Note: the PDK is modified. The flow below ran on ASAP7 with modified .lib files, in which the cells' delays, pin capacitances and power were randomly rescaled. The results are therefore not those of the original ASAP7. The other PDK files (.lef, .gds, wire RC) are unchanged.

==> src/rtl/mem_arbiter_pkg.sv <==
// Shared types for the fetch/data memory arbiter.
// State encoding and starvation counter width.
package mem_arbiter_pkg;

  typedef enum logic {
    INIT = 1'b0,
    RUN  = 1'b1
  } state_t;

  localparam int STARVE_CW = 4;

endpackage

==> src/rtl/mem_arbiter.sv <==
// Two-requester arbiter in front of one single-ported word memory.
// Optional zero-fill after reset, data priority with a starvation cap.
module mem_arbiter
  import mem_arbiter_pkg::*;
#(
  parameter int WIDTH        = 8,
  parameter int CLEAR        = 0,
  parameter int STARVE_LIMIT = 4
) (
  input  logic             clk,
  input  logic             rst,
  input  logic             i_valid,
  input  logic [WIDTH-1:0] i_addr,
  output logic             i_ready,
  output logic             i_rvalid,
  output logic [31:0]      i_rdata,
  input  logic             d_valid,
  input  logic             d_write,
  input  logic [3:0]       d_wmask,
  input  logic [31:0]      d_wdata,
  input  logic [WIDTH-1:0] d_addr,
  output logic             d_ready,
  output logic             d_rvalid,
  output logic [31:0]      d_rdata,
  output logic             mem_valid,
  output logic             mem_write,
  output logic [3:0]       mem_wmask,
  output logic [31:0]      mem_wdata,
  output logic [WIDTH-1:0] mem_addr,
  input  logic [31:0]      mem_rdata
);

  localparam logic [STARVE_CW-1:0] SLIM =
    STARVE_CW'(STARVE_LIMIT);
  localparam logic [WIDTH-1:0] CLR_LAST = '1;
  localparam state_t RST_STATE =
    (CLEAR != 0) ? INIT : RUN;

  state_t               state;
  state_t               state_nxt;
  logic [WIDTH-1:0]     clr_cnt;
  logic [STARVE_CW-1:0] starve_cnt;
  logic [STARVE_CW-1:0] starve_nxt;
  logic                 grant_d;
  logic                 grant_i;

  // Data wins unless fetch has already waited out its quota.
  always_comb begin
    grant_d = 1'b0;
    grant_i = 1'b0;
    if (state == RUN) begin
      grant_d = d_valid &
                (~i_valid | (starve_cnt < SLIM));
      grant_i = i_valid & ~grant_d;
    end
  end

  // Next state, starvation count and memory port drive.
  always_comb begin
    state_nxt  = state;
    starve_nxt = starve_cnt;
    mem_valid  = 1'b0;
    mem_write  = 1'b0;
    mem_wmask  = d_wmask;
    mem_wdata  = d_wdata;
    mem_addr   = d_addr;
    unique case (state)
      INIT: begin
        mem_valid = 1'b1;
        mem_write = 1'b1;
        mem_wmask = 4'hF;
        mem_wdata = '0;
        mem_addr  = clr_cnt;
        if (clr_cnt == CLR_LAST)
          state_nxt = RUN;
      end
      RUN: begin
        mem_valid = grant_d | grant_i;
        mem_write = grant_d & d_write;
        if (grant_i)
          mem_addr = i_addr;
        if (grant_i | ~i_valid)
          starve_nxt = '0;
        else if (grant_d && starve_cnt < SLIM)
          starve_nxt = starve_cnt + 1'b1;
      end
      default: ;
    endcase
  end

  // State, fill pointer, starvation count, response flags.
  always_ff @(posedge clk) begin
    if (rst) begin
      state      <= RST_STATE;
      clr_cnt    <= '0;
      starve_cnt <= '0;
      i_rvalid   <= 1'b0;
      d_rvalid   <= 1'b0;
    end else begin
      state      <= state_nxt;
      starve_cnt <= starve_nxt;
      if (state == INIT)
        clr_cnt <= clr_cnt + 1'b1;
      i_rvalid <= grant_i;
      d_rvalid <= grant_d & ~d_write;
    end
  end

  assign i_ready = grant_i;
  assign d_ready = grant_d;
  assign i_rdata = mem_rdata;
  assign d_rdata = mem_rdata;

endmodule

==> config.mk <==
export PLATFORM = asap7
export DESIGN_NAME = mem_arbiter
export DESIGN_NICKNAME = d
export VERILOG_FILES = /design/src/rtl/mem_arbiter_pkg.sv /design/src/rtl/mem_arbiter.sv
export SDC_FILE = /design/constraint.sdc
export NUM_CORES = 1
export LEC_CHECK = 0
export ABC_AREA = 0
export BUFFER_PORTS_ARGS = -buffer_cell BUFx4_ASAP7_75t_R
export CAP_MARGIN = 5
export CORE_UTILIZATION = 31
export CORNER = TC
export CTS_BUF_LIST = BUFx4_ASAP7_75t_R BUFx8_ASAP7_75t_R BUFx16f_ASAP7_75t_R
export CTS_CLUSTER_DIAMETER = 5
export CTS_CLUSTER_SIZE = 25
export DETAILED_ROUTE_END_ITERATION = 10
export GPL_TIMING_DRIVEN = 0
export PLACE_DENSITY = 0.78
export SYNTH_ARGS = -nofsm -noshare
export SYNTH_HDL_FRONTEND = slang
export SYNTH_SLANG_ARGS = --single-unit
export TC_NLDM_LIB_FILES = /design/modified/asap7sc7p5t_AO_RVT_TT_nldm_211120.lib /design/modified/asap7sc7p5t_INVBUF_RVT_TT_nldm_220122.lib /design/modified/asap7sc7p5t_OA_RVT_TT_nldm_211120.lib /design/modified/asap7sc7p5t_SIMPLE_RVT_TT_nldm_211120.lib /design/modified/asap7sc7p5t_SEQ_RVT_TT_nldm_220123.lib
==> constraint.sdc <==
# times in ps, capacitances in fF
create_clock -name clk -period 188 [get_ports clk]
set_clock_uncertainty 15 [all_clocks]
set_input_delay 0 -clock clk [delete_from_list [all_inputs] [get_ports clk]]
set_output_delay 0 -clock clk [all_outputs]
set_load 1 [all_outputs]
==> asap7_excerpts/config.mk <==
# Excerpt of asap7/config.mk
# A value set with ?= is a default, which the design's own settings replace.
export DONT_USE_CELLS          = *x1p*_ASAP7* *xp*_ASAP7*
export DONT_USE_CELLS          += SDF* ICG*
export IO_PLACER_H             ?= M4
export IO_PLACER_V             ?= M5
export PLACE_DENSITY ?= 0.60
export MIN_ROUTING_LAYER       ?= M2
export MIN_CLK_ROUTING_LAYER   ?= M4
export MAX_ROUTING_LAYER       ?= M7
==> asap7_excerpts/tech.lef <==
# Excerpt of asap7/lef/asap7_tech_1x_201209.lef
LAYER M2
  TYPE ROUTING ;
  DIRECTION HORIZONTAL ;
  WIDTH 0.018 ;
  PITCH 0.045 0.036 ;
END M2
LAYER M3
  TYPE ROUTING ;
  DIRECTION VERTICAL ;
  PITCH 0.036 ;
  WIDTH 0.018 ;
END M3
LAYER M4
  TYPE ROUTING ;
  DIRECTION HORIZONTAL ;
  PITCH 0.048 ;
  WIDTH 0.024 ;
END M4
LAYER M5
  TYPE ROUTING ;
  DIRECTION VERTICAL ;
  PITCH 0.048 ;
  WIDTH 0.024 ;
END M5
LAYER M6
  TYPE ROUTING ;
  DIRECTION HORIZONTAL ;
  PITCH 0.064 ;
  WIDTH 0.032 ;
END M6
LAYER M7
  TYPE ROUTING ;
  DIRECTION VERTICAL ;
  PITCH 0.064 ;
  WIDTH 0.032 ;
  TYPE ROUTING ;
  DIRECTION VERTICAL ;
END M7
# Excerpt of asap7/lef/asap7sc7p5t_28_R_1x_220121a.lef
SITE asap7sc7p5t
  CLASS CORE ;
  SIZE 0.054 BY 0.270 ;
END asap7sc7p5t
==> asap7_excerpts/setRC.tcl <==
# Excerpt of asap7/setRC.tcl
# Resistance in kohm and capacitance in fF, per um of wire. Final timing uses extracted values instead.
set_layer_rc -layer M2 -resistance 4.62311E-02 -capacitance 1.84542E-01
set_layer_rc -layer M3 -resistance 3.63251E-02 -capacitance 1.53955E-01
set_layer_rc -layer M4 -resistance 2.03083E-02 -capacitance 1.89434E-01
set_layer_rc -layer M5 -resistance 1.93005E-02 -capacitance 1.71593E-01
set_layer_rc -layer M6 -resistance 1.18619E-02 -capacitance 1.76146E-01
set_layer_rc -layer M7 -resistance 1.25311E-02 -capacitance 1.47030E-01
set_wire_rc -signal -resistance 3.23151E-02 -capacitance 1.73323E-01
set_wire_rc -clock -resistance 5.13971E-02 -capacitance 1.44549E-01
==> asap7_excerpts/modified/cells.lib <==
/* modified .lib: these are not the original PDK's values */
/* An excerpt, not the whole library; the values are the modified ones that the flow read. It holds,
   for a selection of cell families, the type with the most total area after synthesis of run 1. It
   also covers part of the worst setup path after synthesis of run 1. Some of that path's arcs have
   their delay table, with only the index points near the path's slews and loads. Further tables are
   examples, with their first few index points only. All files have the units and conditions of the
   first. Other cells, attributes and tables are omitted. */
/* /design/modified/asap7sc7p5t_AO_RVT_TT_nldm_211120.lib (modified) */
library (asap7sc7p5t_AO_RVT_TT_nldm_211120) {
  delay_model : table_lookup;
  capacitive_load_unit (1,ff);
  leakage_power_unit : "1pW";
  time_unit : "1ps";
  voltage_unit : "1V";
  nom_voltage : 0.7;
  lu_table_template (delay_template_7x7_x1) {
    variable_1 : input_net_transition;
    variable_2 : total_output_net_capacitance;
  }
  cell (AO222x2_ASAP7_75t_R) {
    area : 0.17496;
    leakage_power () {
      value : 170.232;
    }
    pin (Y) {
      direction : output;
      function : "(A1 * A2) + (B1 * B2) + (C1 * C2)";
      timing () {
        related_pin : "A1";
        timing_sense : positive_unate;
        timing_type : combinational;
        cell_rise (delay_template_7x7_x1) {
          index_1 ("5, 10");
          index_2 ("1.44, 2.88, 5.76");
          values ( \
            "24.8186, 28.7212, 35.2142", \
            "26.2236, 30.1228, 36.629" \
          );
        }
      }
    }
    pin (A1) {
      direction : input;
      capacitance : 0.537;
      rise_capacitance : 0.529948;
      fall_capacitance : 0.537;
    }
    pin (A2) {
      direction : input;
      capacitance : 0.504373;
      rise_capacitance : 0.504367;
      fall_capacitance : 0.504373;
    }
    pin (B1) {
      direction : input;
      capacitance : 0.53351;
      rise_capacitance : 0.527008;
      fall_capacitance : 0.53351;
    }
    pin (B2) {
      direction : input;
      capacitance : 0.489065;
      rise_capacitance : 0.489065;
      fall_capacitance : 0.48783;
    }
    pin (C1) {
      direction : input;
      capacitance : 0.577361;
      rise_capacitance : 0.577361;
      fall_capacitance : 0.576479;
    }
    pin (C2) {
      direction : input;
      capacitance : 0.534871;
      rise_capacitance : 0.534871;
      fall_capacitance : 0.527824;
    }
  }
}
/* /design/modified/asap7sc7p5t_INVBUF_RVT_TT_nldm_220122.lib (modified) */
library (asap7sc7p5t_INVBUF_RVT_TT_nldm_211120) {
  lu_table_template (delay_template_7x7_x1) {
    variable_1 : input_net_transition;
    variable_2 : total_output_net_capacitance;
  }
  power_lut_template (power_template_7x7_x1) {
    variable_1 : input_transition_time;
    variable_2 : total_output_net_capacitance;
  }
  cell (BUFx2_ASAP7_75t_R) {
    area : 0.0729;
    leakage_power () {
      value : 91.4054;
    }
    pin (Y) {
      direction : output;
      function : "A";
      timing () {
        related_pin : "A";
        timing_sense : positive_unate;
        timing_type : combinational;
        cell_rise (delay_template_7x7_x1) {
          index_1 ("5, 10");
          index_2 ("1.44, 2.88, 5.76");
          values ( \
            "18.5102, 22.1343, 28.6648", \
            "20.4533, 24.0012, 30.6514" \
          );
        }
      }
      internal_power () {
        related_pin : "A";
        rise_power (power_template_7x7_x1) {
          index_1 ("5, 10");
          index_2 ("1.44, 2.88");
          values ( \
            "0.1008, 0.10562", \
            "0.0986858, 0.103106" \
          );
        }
      }
    }
    pin (A) {
      direction : input;
      capacitance : 0.539622;
      rise_capacitance : 0.539622;
      fall_capacitance : 0.539572;
    }
  }
  cell (INVx1_ASAP7_75t_R) {
    area : 0.04374;
    leakage_power () {
      value : 37.3459;
    }
    pin (Y) {
      direction : output;
      function : "!A";
      timing () {
        related_pin : "A";
        timing_sense : negative_unate;
        timing_type : combinational;
        cell_rise (delay_template_7x7_x1) {
          index_1 ("5, 10");
          index_2 ("0.72, 1.44, 2.88");
          values ( \
            "8.28858, 11.8095, 18.6906", \
            "10.4392, 13.9391, 20.7755" \
          );
        }
      }
    }
    pin (A) {
      direction : input;
      capacitance : 0.619928;
      rise_capacitance : 0.619928;
      fall_capacitance : 0.619647;
    }
  }
}
/* /design/modified/asap7sc7p5t_OA_RVT_TT_nldm_211120.lib (modified) */
library (asap7sc7p5t_OA_RVT_TT_nldm_211120) {
  lu_table_template (delay_template_7x7_x1) {
    variable_1 : input_net_transition;
    variable_2 : total_output_net_capacitance;
  }
  cell (OA21x2_ASAP7_75t_R) {
    area : 0.10206;
    leakage_power () {
      value : 113.806;
    }
    pin (Y) {
      direction : output;
      function : "(A1 * B) + (A2 * B)";
      timing () {
        related_pin : "A1";
        timing_sense : positive_unate;
        timing_type : combinational;
        cell_rise (delay_template_7x7_x1) {
          index_1 ("5, 10");
          index_2 ("1.44, 2.88, 5.76");
          values ( \
            "18.9314, 22.2414, 27.9865", \
            "20.2964, 23.6042, 29.3422" \
          );
        }
      }
    }
    pin (A1) {
      direction : input;
      capacitance : 0.571325;
      rise_capacitance : 0.563559;
      fall_capacitance : 0.571325;
    }
    pin (A2) {
      direction : input;
      capacitance : 0.602438;
      rise_capacitance : 0.601442;
      fall_capacitance : 0.602438;
    }
    pin (B) {
      direction : input;
      capacitance : 0.589834;
      rise_capacitance : 0.589834;
      fall_capacitance : 0.582064;
    }
  }
}
/* /design/modified/asap7sc7p5t_SIMPLE_RVT_TT_nldm_211120.lib (modified) */
library (asap7sc7p5t_SIMPLE_RVT_TT_nldm_211120) {
  lu_table_template (delay_template_7x7_x1) {
    variable_1 : input_net_transition;
    variable_2 : total_output_net_capacitance;
  }
  power_lut_template (power_template_7x7_x1) {
    variable_1 : input_transition_time;
    variable_2 : total_output_net_capacitance;
  }
  cell (AND2x2_ASAP7_75t_R) {
    area : 0.08748;
    leakage_power () {
      value : 118.331;
    }
    pin (Y) {
      direction : output;
      function : "(A * B)";
      internal_power () {
        related_pin : "B";
        rise_power (power_template_7x7_x1) {
          index_1 ("5, 10, 20");
          index_2 ("1.44, 2.88");
          values ( \
            "0.134825, 0.140928", \
            "0.132221, 0.138257", \
            "0.12753, 0.131033" \
          );
        }
      }
    }
    pin (A) {
      direction : input;
      capacitance : 0.376994;
      rise_capacitance : 0.376994;
      fall_capacitance : 0.36668;
    }
    pin (B) {
      direction : input;
      capacitance : 0.410531;
      rise_capacitance : 0.410299;
      fall_capacitance : 0.410531;
    }
  }
  cell (AND3x2_ASAP7_75t_R) {
    area : 0.10206;
    pin (Y) {
      direction : output;
      function : "(A * B * C)";
      timing () {
        related_pin : "B";
        timing_sense : positive_unate;
        timing_type : combinational;
        cell_rise (delay_template_7x7_x1) {
          index_1 ("5, 10, 20, 40");
          index_2 ("1.44, 2.88");
          values ( \
            "24.8346, 28.5923", \
            "25.863, 29.6285", \
            "27.9288, 31.6784", \
            "31.8486, 35.6155" \
          );
        }
      }
    }
    pin (A) {
      direction : input;
      capacitance : 0.460557;
      rise_capacitance : 0.459549;
      fall_capacitance : 0.460557;
    }
    pin (B) {
      direction : input;
      capacitance : 0.429628;
      rise_capacitance : 0.429628;
      fall_capacitance : 0.420708;
    }
    pin (C) {
      direction : input;
      capacitance : 0.455609;
      rise_capacitance : 0.455609;
      fall_capacitance : 0.446055;
    }
  }
  cell (NAND2x1_ASAP7_75t_R) {
    area : 0.08748;
    leakage_power () {
      value : 103.096;
    }
    pin (Y) {
      direction : output;
      function : "(!A) + (!B)";
      timing () {
        related_pin : "B";
        timing_sense : negative_unate;
        timing_type : combinational;
        cell_rise (delay_template_7x7_x1) {
          index_1 ("5, 10, 20, 40");
          index_2 ("0.72, 1.44");
          values ( \
            "11.1131, 15.157", \
            "13.4138, 17.3826", \
            "17.5671, 22.1495", \
            "23.4642, 29.7162" \
          );
        }
      }
    }
    pin (A) {
      direction : input;
      capacitance : 0.712932;
      rise_capacitance : 0.712932;
      fall_capacitance : 0.686859;
    }
    pin (B) {
      direction : input;
      capacitance : 0.713038;
      rise_capacitance : 0.711967;
      fall_capacitance : 0.713038;
    }
  }
  cell (NOR2x1_ASAP7_75t_R) {
    area : 0.08748;
    leakage_power () {
      value : 63.1884;
    }
    pin (Y) {
      direction : output;
      function : "(!A * !B)";
      timing () {
        related_pin : "A";
        timing_sense : negative_unate;
        timing_type : combinational;
        cell_rise (delay_template_7x7_x1) {
          index_1 ("5, 10");
          index_2 ("0.72, 1.44, 2.88");
          values ( \
            "12.4398, 16.2004, 23.6087", \
            "14.4552, 18.2454, 25.6922" \
          );
        }
      }
    }
    pin (A) {
      direction : input;
      capacitance : 0.931265;
      rise_capacitance : 0.896281;
      fall_capacitance : 0.931265;
    }
    pin (B) {
      direction : input;
      capacitance : 0.945977;
      rise_capacitance : 0.945977;
      fall_capacitance : 0.94368;
    }
  }
  cell (OR2x2_ASAP7_75t_R) {
    area : 0.08748;
    leakage_power () {
      value : 151.688;
    }
    pin (Y) {
      direction : output;
      function : "(A) + (B)";
    }
    pin (A) {
      direction : input;
      capacitance : 0.420575;
      rise_capacitance : 0.41123;
      fall_capacitance : 0.420575;
    }
    pin (B) {
      direction : input;
      capacitance : 0.432234;
      rise_capacitance : 0.432234;
      fall_capacitance : 0.431234;
    }
  }
  cell (OR3x1_ASAP7_75t_R) {
    area : 0.08748;
    pin (Y) {
      direction : output;
      function : "(A) + (B) + (C)";
      timing () {
        related_pin : "B";
        timing_sense : positive_unate;
        timing_type : combinational;
        cell_fall (delay_template_7x7_x1) {
          index_1 ("10, 20, 40");
          index_2 ("1.44, 2.88, 5.76");
          values ( \
            "33.1209, 39.2368, 49.8385", \
            "35.5898, 41.7022, 52.3056", \
            "40.2495, 46.4121, 57.0499" \
          );
        }
      }
    }
    pin (A) {
      direction : input;
      capacitance : 0.490952;
      rise_capacitance : 0.490952;
      fall_capacitance : 0.489212;
    }
    pin (B) {
      direction : input;
      capacitance : 0.459041;
      rise_capacitance : 0.449647;
      fall_capacitance : 0.459041;
    }
    pin (C) {
      direction : input;
      capacitance : 0.459279;
      rise_capacitance : 0.449008;
      fall_capacitance : 0.459279;
    }
  }
  cell (OR4x1_ASAP7_75t_R) {
    area : 0.10206;
    pin (Y) {
      direction : output;
      function : "(A) + (B) + (C) + (D)";
      timing () {
        related_pin : "D";
        timing_sense : positive_unate;
        timing_type : combinational;
        cell_fall (delay_template_7x7_x1) {
          index_1 ("20, 40");
          index_2 ("0.72, 1.44");
          values ( \
            "40.7355, 44.9369", \
            "44.25, 48.4393" \
          );
        }
      }
    }
    pin (A) {
      direction : input;
      capacitance : 0.494825;
      rise_capacitance : 0.494825;
      fall_capacitance : 0.491773;
    }
    pin (B) {
      direction : input;
      capacitance : 0.45804;
      rise_capacitance : 0.449091;
      fall_capacitance : 0.45804;
    }
    pin (C) {
      direction : input;
      capacitance : 0.454655;
      rise_capacitance : 0.445734;
      fall_capacitance : 0.454655;
    }
    pin (D) {
      direction : input;
      capacitance : 0.470803;
      rise_capacitance : 0.460477;
      fall_capacitance : 0.470803;
    }
  }
  cell (XNOR2x1_ASAP7_75t_R) {
    area : 0.17496;
    leakage_power () {
      value : 134.762;
    }
    pin (Y) {
      direction : output;
      function : "(A * B) + (!A * !B)";
      timing () {
        related_pin : "A";
        timing_sense : positive_unate;
        timing_type : combinational;
        when : "B";
        cell_rise (delay_template_7x7_x1) {
          index_1 ("5, 10");
          index_2 ("0.72, 1.44, 2.88");
          values ( \
            "15.4388, 17.1793, 19.9565", \
            "16.5886, 18.2525, 21.0935" \
          );
        }
      }
    }
    pin (A) {
      direction : input;
      capacitance : 1.0485;
      rise_capacitance : 1.02559;
      fall_capacitance : 1.0485;
    }
    pin (B) {
      direction : input;
      capacitance : 1.04628;
      rise_capacitance : 1.03875;
      fall_capacitance : 1.04628;
    }
  }
}
/* /design/modified/asap7sc7p5t_SEQ_RVT_TT_nldm_220123.lib (modified) */
library (asap7sc7p5t_SEQ_RVT_TT_nldm_220123) {
  lu_table_template (delay_template_7x7) {
    variable_1 : input_net_transition;
    variable_2 : total_output_net_capacitance;
  }
  power_lut_template (passive_power_template_7x1) {
    variable_1 : input_transition_time;
  }
  cell (DFFHQNx1_ASAP7_75t_R) {
    area : 0.2916;
    leakage_power () {
      value : 188.384;
    }
    pin (QN) {
      direction : output;
      function : "IQN";
      timing () {
        related_pin : "CLK";
        timing_sense : non_unate;
        timing_type : rising_edge;
        cell_fall (delay_template_7x7) {
          index_1 ("5, 10");
          index_2 ("1.44, 2.88, 5.76");
          values ( \
            "46.0725, 53.6399, 64.9478", \
            "47.6535, 55.2216, 66.5299" \
          );
        }
      }
    }
    pin (CLK) {
      direction : input;
      capacitance : 0.398778;
      rise_capacitance : 0.398552;
      fall_capacitance : 0.398778;
      internal_power () {
        when : "(!D * !QN)";
        fall_power (passive_power_template_7x1) {
          index_1 ("5, 10, 20");
          values ( \
            "0.332825, 0.330835, 0.327413" \
          );
        }
      }
    }
    pin (D) {
      direction : input;
      capacitance : 0.46941;
      rise_capacitance : 0.46941;
      fall_capacitance : 0.466793;
    }
    ff (IQN,IQNN) {
      clocked_on : "CLK";
      next_state : "!D";
    }
  }
}
Results with the modified .lib:
Cells and area after synthesis of run 1, for the excerpt's cell types
cells by type
  library cell                   count  total area (um^2)
  BUFx2                          75     5.468
  DFFHQNx1                       15     4.374
  AND2x2                         35     3.062
  AO222x2                        7      1.225
  NAND2x1                        9      0.787
  INVx1                          15     0.656
  OR2x2                          6      0.525
  OR3x1                          5      0.437
  OR4x1                          4      0.408
  XNOR2x1                        2      0.350
  AND3x2                         2      0.204
  OA21x2                         2      0.204
  NOR2x1                         2      0.175
  types not in the excerpt (12)  24     2.449
  total                          203    20.325

Worst setup path after synthesis of run 1, arc by arc
Ideal clock, no wire load.

launch
  path type = reg-to-reg
  clock arrival at the launching flip-flop = 0.0 ps

arcs
  library cell  pins       edges         input transition (ps)  output load (fF)  arc delay (ps)
  DFFHQNx1      CLK -> QN  rise -> fall  0.0                    2.24              48.7
  OR3x1         B -> Y     fall -> fall  27.7                   2.16              40.5
  OR4x1         D -> Y     fall -> fall  22.3                   1.13              43.6
  NAND2x1       B -> Y     fall -> rise  17.8                   0.43              14.9
  AND3x2        B -> Y     rise -> rise  19.4                   0.47              25.3

end of the path
  data arrival time = 172.8 ps
  data required time = 155.9 ps
  slack = -17.0 ps

Results with the modified .lib:
==> results by stage, run 1 <==
Power:
- In this run, the clock network consumes slightly below 20% of the power.
- In this run the static leakage power is 40.0 nW.
- The internal power is 0.000162 W.
- The analysis attributes to net switching a power of between 0.00007 and 0.00008 W.
- VDD sags by at most about 0.0018 V.
- Per report_power, the combinational group accounts for roughly 57% of the total.
- The sequential power share is 23.3%.
- The total power per unit cell area is roughly 5000 nW/um^2.
- Net switching is 32.0% of the power.

Critical path:
- The type of the worst setup path is flop to output port.
- For the worst setup path, the data arrival time is ~250 ps.
- The cell with the largest stage delay on the worst path is DFFHQNx1.
- The data required time at the worst endpoint is about 170 ps.
- The maximum cell stage delay along the critical path is 59 ps.
- The critical path capture point type is an output port.
- The signal on the critical path passes through NAND3x1 > AND3x4 > BUFx6f > AO222x2 > BUFx6f.
- The most used cell along the critical path is BUFx6f.
- The sort of element at the start of the critical path is a flop.
- In this run the worst path has a maximum fanout of 5.

STA:
- The count of final hold-check violations is 0.
- Setup violations remaining at the end of the flow were counted as 62.
- The max-slew violation count is 0.
- Setup repair after global routing could not meet its margin everywhere.
- The final critical path takes up 142% of the cycle.
- The minimum clock period after layout is 268 ps.
- The fmax is 3.74 GHz.
- The worst pin sits at a relative slew slack of between 80 and 90%.
- The post-layout worst setup margin is -79.6 ps.
- The transition time at the pin with the least slew margin is 60.3 ps.

Detailed routing:
- The aggregate routed wire length is between 800 and 900 um.
- For this block, the initial DRC count from the detailed router was 11.
- The post-detailed-route via-to-cell ratio is 5.40.
- Summing over every cut layer, the via total after detailed routing is 2488.
- The number of optimization iterations in the first detailed-route pass is 2.
- The number of antenna-violating nets in the routed design is 0.
- The final routed wire length divided by cell count is 1.86 um.
- The number of remaining DRC errors is 0.

Floorplanning:
- Row generation in the floorplan step produced 29 rows.
- The initial standard-cell utilization of the core is 32.3%.
- The die covers between 100 and 150 um^2.
- In this run the vertical extent of the chip is 10.1 um.
- The chip width is about 10 um.
- The floorplan step defined a core boundary enclosing 63.0 um^2.
- The number of ports placed on the die boundary is 203.

Clock network:
- The number of H-tree branching levels is 1.
- TritonCTS built the clock tree.
- In this run, CTS created clock tree buffers numbering 3.
- The register clock-pin slew on the reported worst setup and hold paths is 19 ps.
- The clock insertion delay at the later pin of the skew report is 54 ps.
- The clock net sink count is 15.
- CTS placed an instance of BUFx4 at the clock tree root.
- Counting along the longest clock path gives a buffer depth of 2.

Run:
- The number of maximum-capacitance violations is 0.

Outcome:
- The checks that failed: negative setup slack.
- The run finished, with violations left.

Yosys:
- Summing every instance area after synthesis gives 20.3 um^2.
- For this run, the number of Yosys warnings is 1.
- The average footprint of a synthesized cell is 0.100 um^2.
- The fraction of synthesis flops using an asynchronous set or reset pin is 0%.
- The most instantiated flip-flop cell in the synthesis netlist is DFFHQNx1.
- The number of synthesized register bits is 15.
- The netlist uses 25 different library cells.
- The synthesized netlist net count is 292.
- The proportion of synthesized chip area in sequential cells is 21.5%.
- Counting every instance in the synthesized netlist gives ~200.

GRT:
- The maximum number of pins on one net before global-route repair is 11.
- The number of global-route vias before repair is 2473.
- The residual overflow from global routing is 0.
- The first global-routing pass estimated 1.25 mm of wire.
- The total global routing track utilization is 9.68%.

Worst hold path:
- The type of the tightest min-delay check is input port to flop.

Layout:
- The repair_antennas step left the layout with diodes totalling 0.
- The post-route non-filler standard cell count is 461.
- The library cell used most frequently in the layout, excluding fill and tap cells, is BUFx4.
- Compared with the post-synthesis result, the final layout area differs by 134%.
- The count of fill cells added during filler insertion is 294.
- Cells with a size suffix above 1 make up ~83% of the layout.
- For this run, the post-layout net count is 493.
- The library cells used most frequently in the layout, excluding fill and tap cells, are BUFx4, BUFx2, BUFx6f, AND2x4.

Placement:
- The minimum setup slack after placement is -36.6 ps.
- After detailed placement, the design holds a cell count of about 430.
- The final estimated routing congestion in global placement is 0.524.
- Input and output buffers added on the ports amount to 170.
- After legalization and detailed placement, the total HPWL measured 646 um.
-- critical path: cells and delay by family, from the launching register on --
family | cells | cell delay (ps)
compound gates | 1 | 41
flops | 1 | 59
simple gates | 2 | 58
buf+inv | 2 | 40
-- per-stage QoR --
stage               hold WS (ps)  area (um^2)  TNS, ps  power, W  utilization [%]
CTS                         1.64         47.0    -3072  0.000238             74.6
global route                4.66         47.6    -3554  0.000248             75.5
finish                      3.26         47.6    -3185  0.000239             75.5
detailed placement          20.6         39.4    -1344  0.000171             62.6
global placement            20.5         39.4    -1282  0.000170             62.6
floorplan                  -4.96         20.4    -36.2  0.000103                -
-- kinds of logic (layout without fill, tap and decap cells) --
kind of cell / Yosys count / count (layout) / synth area share, %
buffers and inverters: 92 / 292 / 30.8
AOI/OAI and AO/OA: 16 / 16 / 10.5
and+or+nand+nor: 77 / 77 / 34.6
xor gates and xnor gates: 3 / 3 / 2.51
DFF: 15 / 15 / 21.5
-- power by group through the flow --
| stage | sequential, W | combinational (W) | clock (W) |
|---|---|---|---|
| floorplan | 0.0000577 | 0.0000450 | 0 |
| CTS | 0.0000556 | 0.000135 | 0.0000469 |
| global placement | 0.0000577 | 0.000112 | 0 |
| global route | 0.0000556 | 0.000143 | 0.0000494 |
| detailed placement | 0.0000578 | 0.000113 | 0 |
| finish | 0.0000556 | 0.000137 | 0.0000465 |
-- per-layer routing --
| metal | track usage, % | vias up | routed length [um] |
|---|---|---|---|
| M3 | 18.2 | 252 | 353 |
| M4 | 6.69 | 78 | 153 |
| M1 | - | 983 | - |
| M7 | 0 | - | 0 |
| M2 | 18.5 | 1175 | 281 |
| M5 | 4.27 | 0 | 72 |
| M6 | 0 | 0 | 0 |
-- repair_timing --
action                                  CTS  global route
setup buffers                            15             9
resized for setup                       169            14
cloned                                    7             0
hold endpoints to repair                 12             0
hold buffers                              7             0
pin swaps                                50             5
endpoints found under the setup margin   58            63
-- final cells by class --
class	instances	area (um^2)	area share (%)
Sequential cell	15	4.37	9.19
Clock buffer	3	0.306	0.644
Multi-Input combinational cell	96	11.9	24.9
Timing Repair Buffer	202	23.1	48.6
Buffer	70	5.47	11.5
Inverter	16	0.714	1.50
Clock inverter	1	0.0583	0.123
Tap cell	58	1.69	3.56
-- sequential cells by signal, indices dropped and copies added (netlist names) --
register,count
clr_cnt,8
state,1
starve_cnt,4
d_rvalid,1
i_rvalid,1
-- synth_stat cells, drive strengths merged (2+ instances only) --
cell type | count | area [um^2]
BUF | 76 | 5.55
AND2 | 36 | 3.21
INV | 16 | 0.714
DFFHQN | 15 | 4.37
AND3 | 10 | 0.904
NAND2 | 9 | 0.787
AO222 | 7 | 1.22
OR2 | 6 | 0.525
OR3 | 6 | 0.539
AO21 | 4 | 0.350
OR4 | 4 | 0.408
AOI21 | 2 | 0.233
NOR2 | 2 | 0.175
OA21 | 2 | 0.204
OR5 | 2 | 0.233
XNOR2 | 2 | 0.350
-- final timing paths --
check                             startpoint                          to  slack [ps]  cells past startpoint
setup / recovery  starve_cnt[3]$_SDFFE_PP0P_                 mem_addr[6]         -80                      5
hold reg to reg   starve_cnt[1]$_SDFFE_PP0P_  starve_cnt[1]$_SDFFE_PP0P_          44                      2
setup reg to reg            state$_SDFF_PP1_     clr_cnt[3]$_SDFFE_PP0N_         -42                      6
hold / removal                           rst         d_rvalid$_SDFF_PP0_           3                      5
No activity file was read; power rests on OpenSTA's default activity.
==> run 2: changes to the inputs <==
==> constraint.sdc (replaced) <==
# times in ps, capacitances in fF
create_clock -name clk -period 188 [get_ports clk]
set_clock_uncertainty 15 [all_clocks]
set_input_delay 0 -clock clk [delete_from_list [all_inputs] [get_ports clk]]
set_output_delay 0 -clock clk [all_outputs]
set_load 0.5 [all_outputs]
Results with the modified .lib:
==> results by stage, run 2 (same netlist as run 1, synthesis figures left out) <==
STA:
- The count of final hold-check violations is 0.
- The max-slew violation count came to 0.
- The fmax is 3.87 GHz.
- The portion of the clock cycle consumed by the worst path in the final layout is 137%.
- The number of endpoints failing setup at the final stage is 60.
- Counting I/O delays and the setup requirement, the final critical path takes 258 ps.
- Setup repair after global routing could not meet its margin everywhere.
- The transition time at the pin with the least slew margin is 55.3 ps.
- In this run the tightest slew margin relative to its limit is between 80 and 90%.
- The post-layout worst setup margin is -70.4 ps.
- The setup TNS after final layout is -3004 ps.
- The worst hold margin is 0.941 ps.

Layout:
- More flip-flops sit in one register than any other, and that register is clr_cnt.
- The largest registers in the layout are clr_cnt x8, starve_cnt x4.
- The proportion of layout cells with a drive suffix above 1 is around 83%.
- The flip-flop count of the largest register, all copies and words added is 8.
- The most common cell after layout, fill and taps aside is BUFx4.
- In the layout the commonest cells are BUFx4, BUFx2, AND2x2, BUFx6f, INVx1.
- The repair_antennas step left the layout with diodes totalling 0.
- The post-synthesis to final-layout area growth is 117%.
- After the last flow step, the layout net total stands at 492.

Floorplanning:
- The initial utilization of the core area, before any placement, comes to between 30 and 40%.
- For this design the top-level I/O count stands at ~200.
- The floorplan has 29 rows.
- The overall die height is approximately 10 um.
- The chip width is 10.1 um.
- The region available for standard cell placement spans 63.0 um^2.
- The overall die area is 102 um^2.

Detailed routing:
- The via count is between 2000 and 2500.
- The count of nets left with antenna violations once routing finished came out at 0.
- The first-iteration detailed-routing DRC count is 54.
- After detailed routing, the average wire length per cell comes to 1.71 um.
- The aggregate routed wire length is 788 um.
- In the routed layout, each cell is associated on average with a via count of 5.38.
- The number of optimization iterations in the first detailed-route pass is 2.
- The number of remaining DRC errors is 0.

Power:
- The largest vdd supply drop is 0.00221 V.
- The total power per unit cell area is slightly below 5000 nW/um^2.
- The analysis attributes to cell leakage a power of 35.3 nW.

Clock network:
- The TritonCTS buffer count is 3.
- The maximum number of buffers from clock root to sink is 2.
- The clock root buffer master is BUFx4.
- The number of H-tree branching levels is 1.
- The clock insertion delay at the later pin of the skew report is 54 ps.
- The TritonCTS clock tree is done.
- After clock tree synthesis, the clock-pin slew on the worst setup and hold paths is slightly below 20 ps.
- The tree built by TritonCTS fans out to 15 sinks.

GRT:
- The first-pass GRT wire length is about 1.2 mm.
- The number of global-route vias before repair is 2392.
- The maximum number of pins on one net before global-route repair is 11.
- The M2 demand-to-capacity share in global routing is 17.0%.
- The total overflow left after global routing is 0.
- Global routing used roughly 8.8% of the available tracks.
- Global routing consumed, on the M3 layer, between 10% and 20% of the routing resources.
- For this run, global-route usage on M4 was measured as approximately 6.9%.
- The busiest layer in global routing is M2.

Critical path:
- The worst setup path is captured at an output port.
- Data arrives at the worst endpoint at 243 ps.
- The type of the worst setup path is flop to output port.
- The highest fanout seen on the critical path is 5.
- Data on the critical path is required at its endpoint by 173 ps.
- STA classifies the critical path startpoint as a flop.

Outcome:
- The checks that failed: negative setup slack.
- The flow ran to the end, but the final reports show violations.

Worst hold path:
- The path class of the tightest hold or removal check is input port to flop.

Placement:
- During placement, the flow inserted port buffers numbering between 150 and 200.
- The HPWL reported at the end of detailed placement is 662 um.
- The final estimated routing congestion in global placement is 0.528.

Run:
- Across the run, the number of max-cap violations was 0.
==> run 2: layout make-up <==
cell class / instances / area (um^2)
clock inverters: 1 / 0.0583
repair buffers: 195 / 20.5
fillers: 333 / 18.9
inverters: 16 / 0.714
clock buffers: 3 / 0.306
plain buffers: 76 / 6.14
flip-flops and latches: 15 / 4.39
multi-input cells: 96 / 10.3
well taps: 58 / 1.69
==> run 2: timing repair <==
action / CTS / global route
gates cloned: 2 / 1
setup endpoints to repair: 58 / 61
hold endpoints to repair: 12 / 0
hold buffers: 7 / 0
pin swaps: 21 / 12
gates resized for setup: 48 / 25
setup buffers: 9 / 6
==> run 2: critical path: stages (launching register included) <==
cell and delay, ps:
DFFHQNx1 55, NAND3x1 24, AND3x4 30, BUFx6f 21, AO222x2 41, BUFx6f 19
==> run 2: through the flow <==
stage               cells  area, um^2  worst slack, ps  power (W)  utilization, %
floorplan             203        20.3            -11.8  0.0000945               -
global placement      431        39.4            -35.0   0.000162            62.5
detailed placement    431        39.4            -33.9   0.000163            62.5
CTS                   453        42.5            -69.6   0.000214            67.4
global route          460        44.1            -76.0   0.000226            70.0
finish                460        44.1            -70.4   0.000216            70.0
==> run 2: metal layers <==
layer,vias to the layer above,wire [um]
M7,-,0
M6,0,0
M5,0,61
M4,73,162
M3,247,313
M2,1177,251
M1,980,-
==> run 2: final timing paths <==
| kind | start | end | slack, ps | cells past startpoint |
|---|---|---|---|---|
| worst max-delay path | starve_cnt[2]$_SDFFE_PP0P_ | mem_addr[5] | -70 | 5 |
| worst min-delay path | rst | d_rvalid$_SDFF_PP0_ | 0.9 | 5 |
| worst max register to register | starve_cnt[2]$_SDFFE_PP0P_ | starve_cnt[1]$_SDFFE_PP0P_ | -42 | 7 |
| worst min register to register | starve_cnt[1]$_SDFFE_PP0P_ | starve_cnt[1]$_SDFFE_PP0P_ | 45 | 2 |
==> run 2: where the power goes <==
group          internal [W]  switching (W)
logic             0.0000785      0.0000351
clock network     0.0000180      0.0000290
registers         0.0000550    0.000000511
==> run 3: changes to the inputs <==
--- a/config.mk
+++ b/config.mk
@@ -8,14 +8,15 @@
 export ABC_AREA = 0
 export BUFFER_PORTS_ARGS = -buffer_cell BUFx4_ASAP7_75t_R
 export CAP_MARGIN = 5
-export CORE_UTILIZATION = 31
+export CORE_UTILIZATION = 37
 export CORNER = TC
 export CTS_BUF_LIST = BUFx4_ASAP7_75t_R BUFx8_ASAP7_75t_R BUFx16f_ASAP7_75t_R
 export CTS_CLUSTER_DIAMETER = 5
 export CTS_CLUSTER_SIZE = 25
 export DETAILED_ROUTE_END_ITERATION = 10
 export GPL_TIMING_DRIVEN = 0
-export PLACE_DENSITY = 0.78
+export PLACE_DENSITY = 0.87
+export SLEW_MARGIN = 20
 export SYNTH_ARGS = -nofsm -noshare
 export SYNTH_HDL_FRONTEND = slang
 export SYNTH_SLANG_ARGS = --single-unit
==> constraint.sdc (replaced) <==
# times in ps, capacitances in fF
create_clock -name clk -period 327 [get_ports clk]
set_clock_uncertainty 15 [all_clocks]
set_input_delay 0 -clock clk [delete_from_list [all_inputs] [get_ports clk]]
set_output_delay 0 -clock clk [all_outputs]
set_load 0.5 [all_outputs]
Results with the modified .lib:
==> results by stage, run 3 (same netlist as run 1, synthesis figures left out) <==
Outcome:
- The flow ran to the end, and the final reports show no timing, DRC or antenna violations.

Placement:
- At the end of routability-driven placement, the weighted congestion stood at 0.522.
- OpenSTA, run right after detailed placement, puts the worst setup slack at 106 ps.
- The number of port buffers is 170.
- After legalization and detailed placement, the total HPWL measured around 650 um.

Critical path:
- The critical path capture point type is an output port.
- In this run the worst path has a maximum fanout of 10.
- The data arrival time of the critical path is around 260 ps.
- For the worst setup path, the data required time is ~310 ps.
- The cell with the largest stage delay on the worst path is DFFHQNx1.
- The top cell family by delay on the critical path is buffers and inverters.
- The critical path goes through INVx2 > BUFx2 > NAND2x1 > AOI21x1 > AO21x1 > BUFx4.
- Together, buffers and inverters on the worst path number 3.
- The critical path is of the flop to output port type.
- STA classifies the critical path startpoint as a flop.
- The maximum cell stage delay along the critical path is 60 ps.

GRT:
- Global routing used 9.27% of the available tracks across all layers.
- The number of global-route vias before repair is approximately 2200.
- Summed over all layers, the global routing overflow is 0.
- The first global-routing pass estimated ~1.1 mm of wire.
- The maximum number of pins on one net before global-route repair is 11.

Detailed routing:
- After detailed routing, the number of remaining DRC violations is 0.
- In the detailed route, the total length drawn on M4 is 128 um.
- The pre-antenna-repair detailed-routing pass consisted of 3 iterations.
- The routed layout has 2324 vias.
- For this block, wires on M2 add up to 236 um.
- The first routing iteration left 23 violations.
- The post-detailed-route via-to-cell ratio is 5.29.
- The number of antenna-violating nets in the routed design is 0.
- The aggregate routed wire length is between 700 and 800 um.
- The final routed wire length divided by cell count is 1.61 um.
- After detailed routing, the M3 layer carries between 200 and 300 um of wire.

STA:
- The minimum clock period after layout is 278 ps.
- The count of final hold-check violations is 0.
- The transition time at the pin with the least slew margin is 53.5 ps.
- The worst slew margin relative to its limit is 83.3%.
- The max-slew violation count is 0.
- After layout, the worst setup slack is 48.8 ps.
- Setup violations remaining at the end of the flow were counted as 0.
- The tightest hold path in the finished design has a slack of roughly 7.1 ps.
- The portion of the clock cycle consumed by the worst path in the final layout is a little under nine tenths.
- Setup repair after global routing left no endpoint under its margin.
- The setup TNS after final layout is 0 ps.
- The fmax is 3.59 GHz.

Layout:
- The post-synthesis to final-layout area growth is 98.0%.
- The final layout contains 475 nets.
- The top cell types in the final layout, fill and taps aside, are BUFx4, BUFx2, AND2x2, INVx1, DFFHQNx1.
- The most common cell after layout, fill and taps aside is BUFx4.
- The flip-flop count of the largest register, all copies and words added is 8.
- The number of antenna diodes in the final layout is 0.
- The proportion of layout cells with a drive suffix above 1 is 81.6%.
- The largest registers in the layout are clr_cnt x8, starve_cnt x4.
- The top register by number of flip-flops is clr_cnt.

Worst hold path:
- The tightest min-delay check is of the input port to flop type.

Run:
- The number of maximum-capacitance violations is 0.

Clock network:
- The later pin in the worst-skew pair is clocked with a latency of 53 ps.
- The TritonCTS clock tree is done.
- The TritonCTS buffer count is 3.
- The post-cts repair resize count is 0.
- The number of H-tree branching levels is 1.
- The maximum number of buffers from clock root to sink is 2.
- The clock root buffer master is BUFx4.
- CTS saw 15 sinks.
- After clock tree synthesis, the clock-pin slew on the worst setup and hold paths is 20 ps.
- The number of post-CTS setup repair buffers is 0.

Floorplanning:
- The core area is 53.5 um^2.
- The die is 9.41 um wide.
- The overall die height is 9.41 um.
- The number of placement rows is 27.
- The floorplan step defined a die boundary enclosing approximately 89 um^2.
- The number of ports placed on the die boundary is roughly 200.
- The initial standard-cell utilization of the core is 38.0%.

Power:
- The total leakage power is 29.1 nW.
- Dividing total power by cell area gives a power density of roughly 3000 nW/um^2.
- The largest vdd supply drop is around 0.0011 V.
-- run 3: changes by cell type in the layout (fill, tap and decap cells not counted), sizes merged --
cell	previous run	this run
BUF	274	258
INV	17	16
-- run 3: final timing paths --
check / from / end / slack, ps / cells past startpoint
setup reg to reg: starve_cnt[2]$_SDFFE_PP0P_ / d_rvalid$_SDFF_PP0_ / 106 / 6
hold reg to reg: starve_cnt[1]$_SDFFE_PP0P_ / starve_cnt[1]$_SDFFE_PP0P_ / 43 / 2
hold / removal: rst / state$_SDFF_PP1_ / 7 / 4
setup / recovery: state$_SDFF_PP1_ / mem_addr[0] / 49 / 6
-- run 3: repair_timing --
item / 4_1_cts / 5_1_grt
endpoints found under the hold margin: 10 / 0
hold buffers: 8 / 0
setup endpoints to repair: 0 / 0
-- run 3: cell type report --
class	count	area [um^2]
clock buffers	4	0.408
multi-input cells	96	9.68
repair buffers	178	17.9
plain buffers	76	5.55
fillers	305	13.3
inverters	16	0.714
well taps	54	1.57
flip-flops and latches	15	4.37
-- run 3: through the flow --
stage               utilization, %  cell area, um^2  cells  total power [W]
floorplan                        -             20.3    203        0.0000543
global placement              73.3             39.2    427        0.0000927
detailed placement            73.3             39.2    427        0.0000935
CTS                           75.2             40.2    439         0.000121
global route                  75.2             40.2    439         0.000126
finish                        75.2             40.2    439         0.000121
-- run 3: layer usage --
metal / GRT usage (%) / part of all wire [%]
M2: 17.8 / 33
M3: 17.2 / 39
M4: 6.52 / 18
M5: 4.09 / 9.2
M6: 0 / 0
M7: 0 / 0
-- run 3: tightest hold or removal path, delay by kind of cell --
kind                   cells  cell delay, ps
buffers and inverters      3              58
AND/OR/NAND/NOR            1              16
-- run 3: report_power, final --
part / leakage [nW] / switching, W / total (W) / internal [W]
combinational: 26.1 / 0.0000181 / 0.0000606 / 0.0000424
clock: 0.320 / 0.0000153 / 0.0000280 / 0.0000127
sequential: 2.70 / 0.000000296 / 0.0000320 / 0.0000317
total: 29.1 / 0.0000338 / 0.000121 / 0.0000868
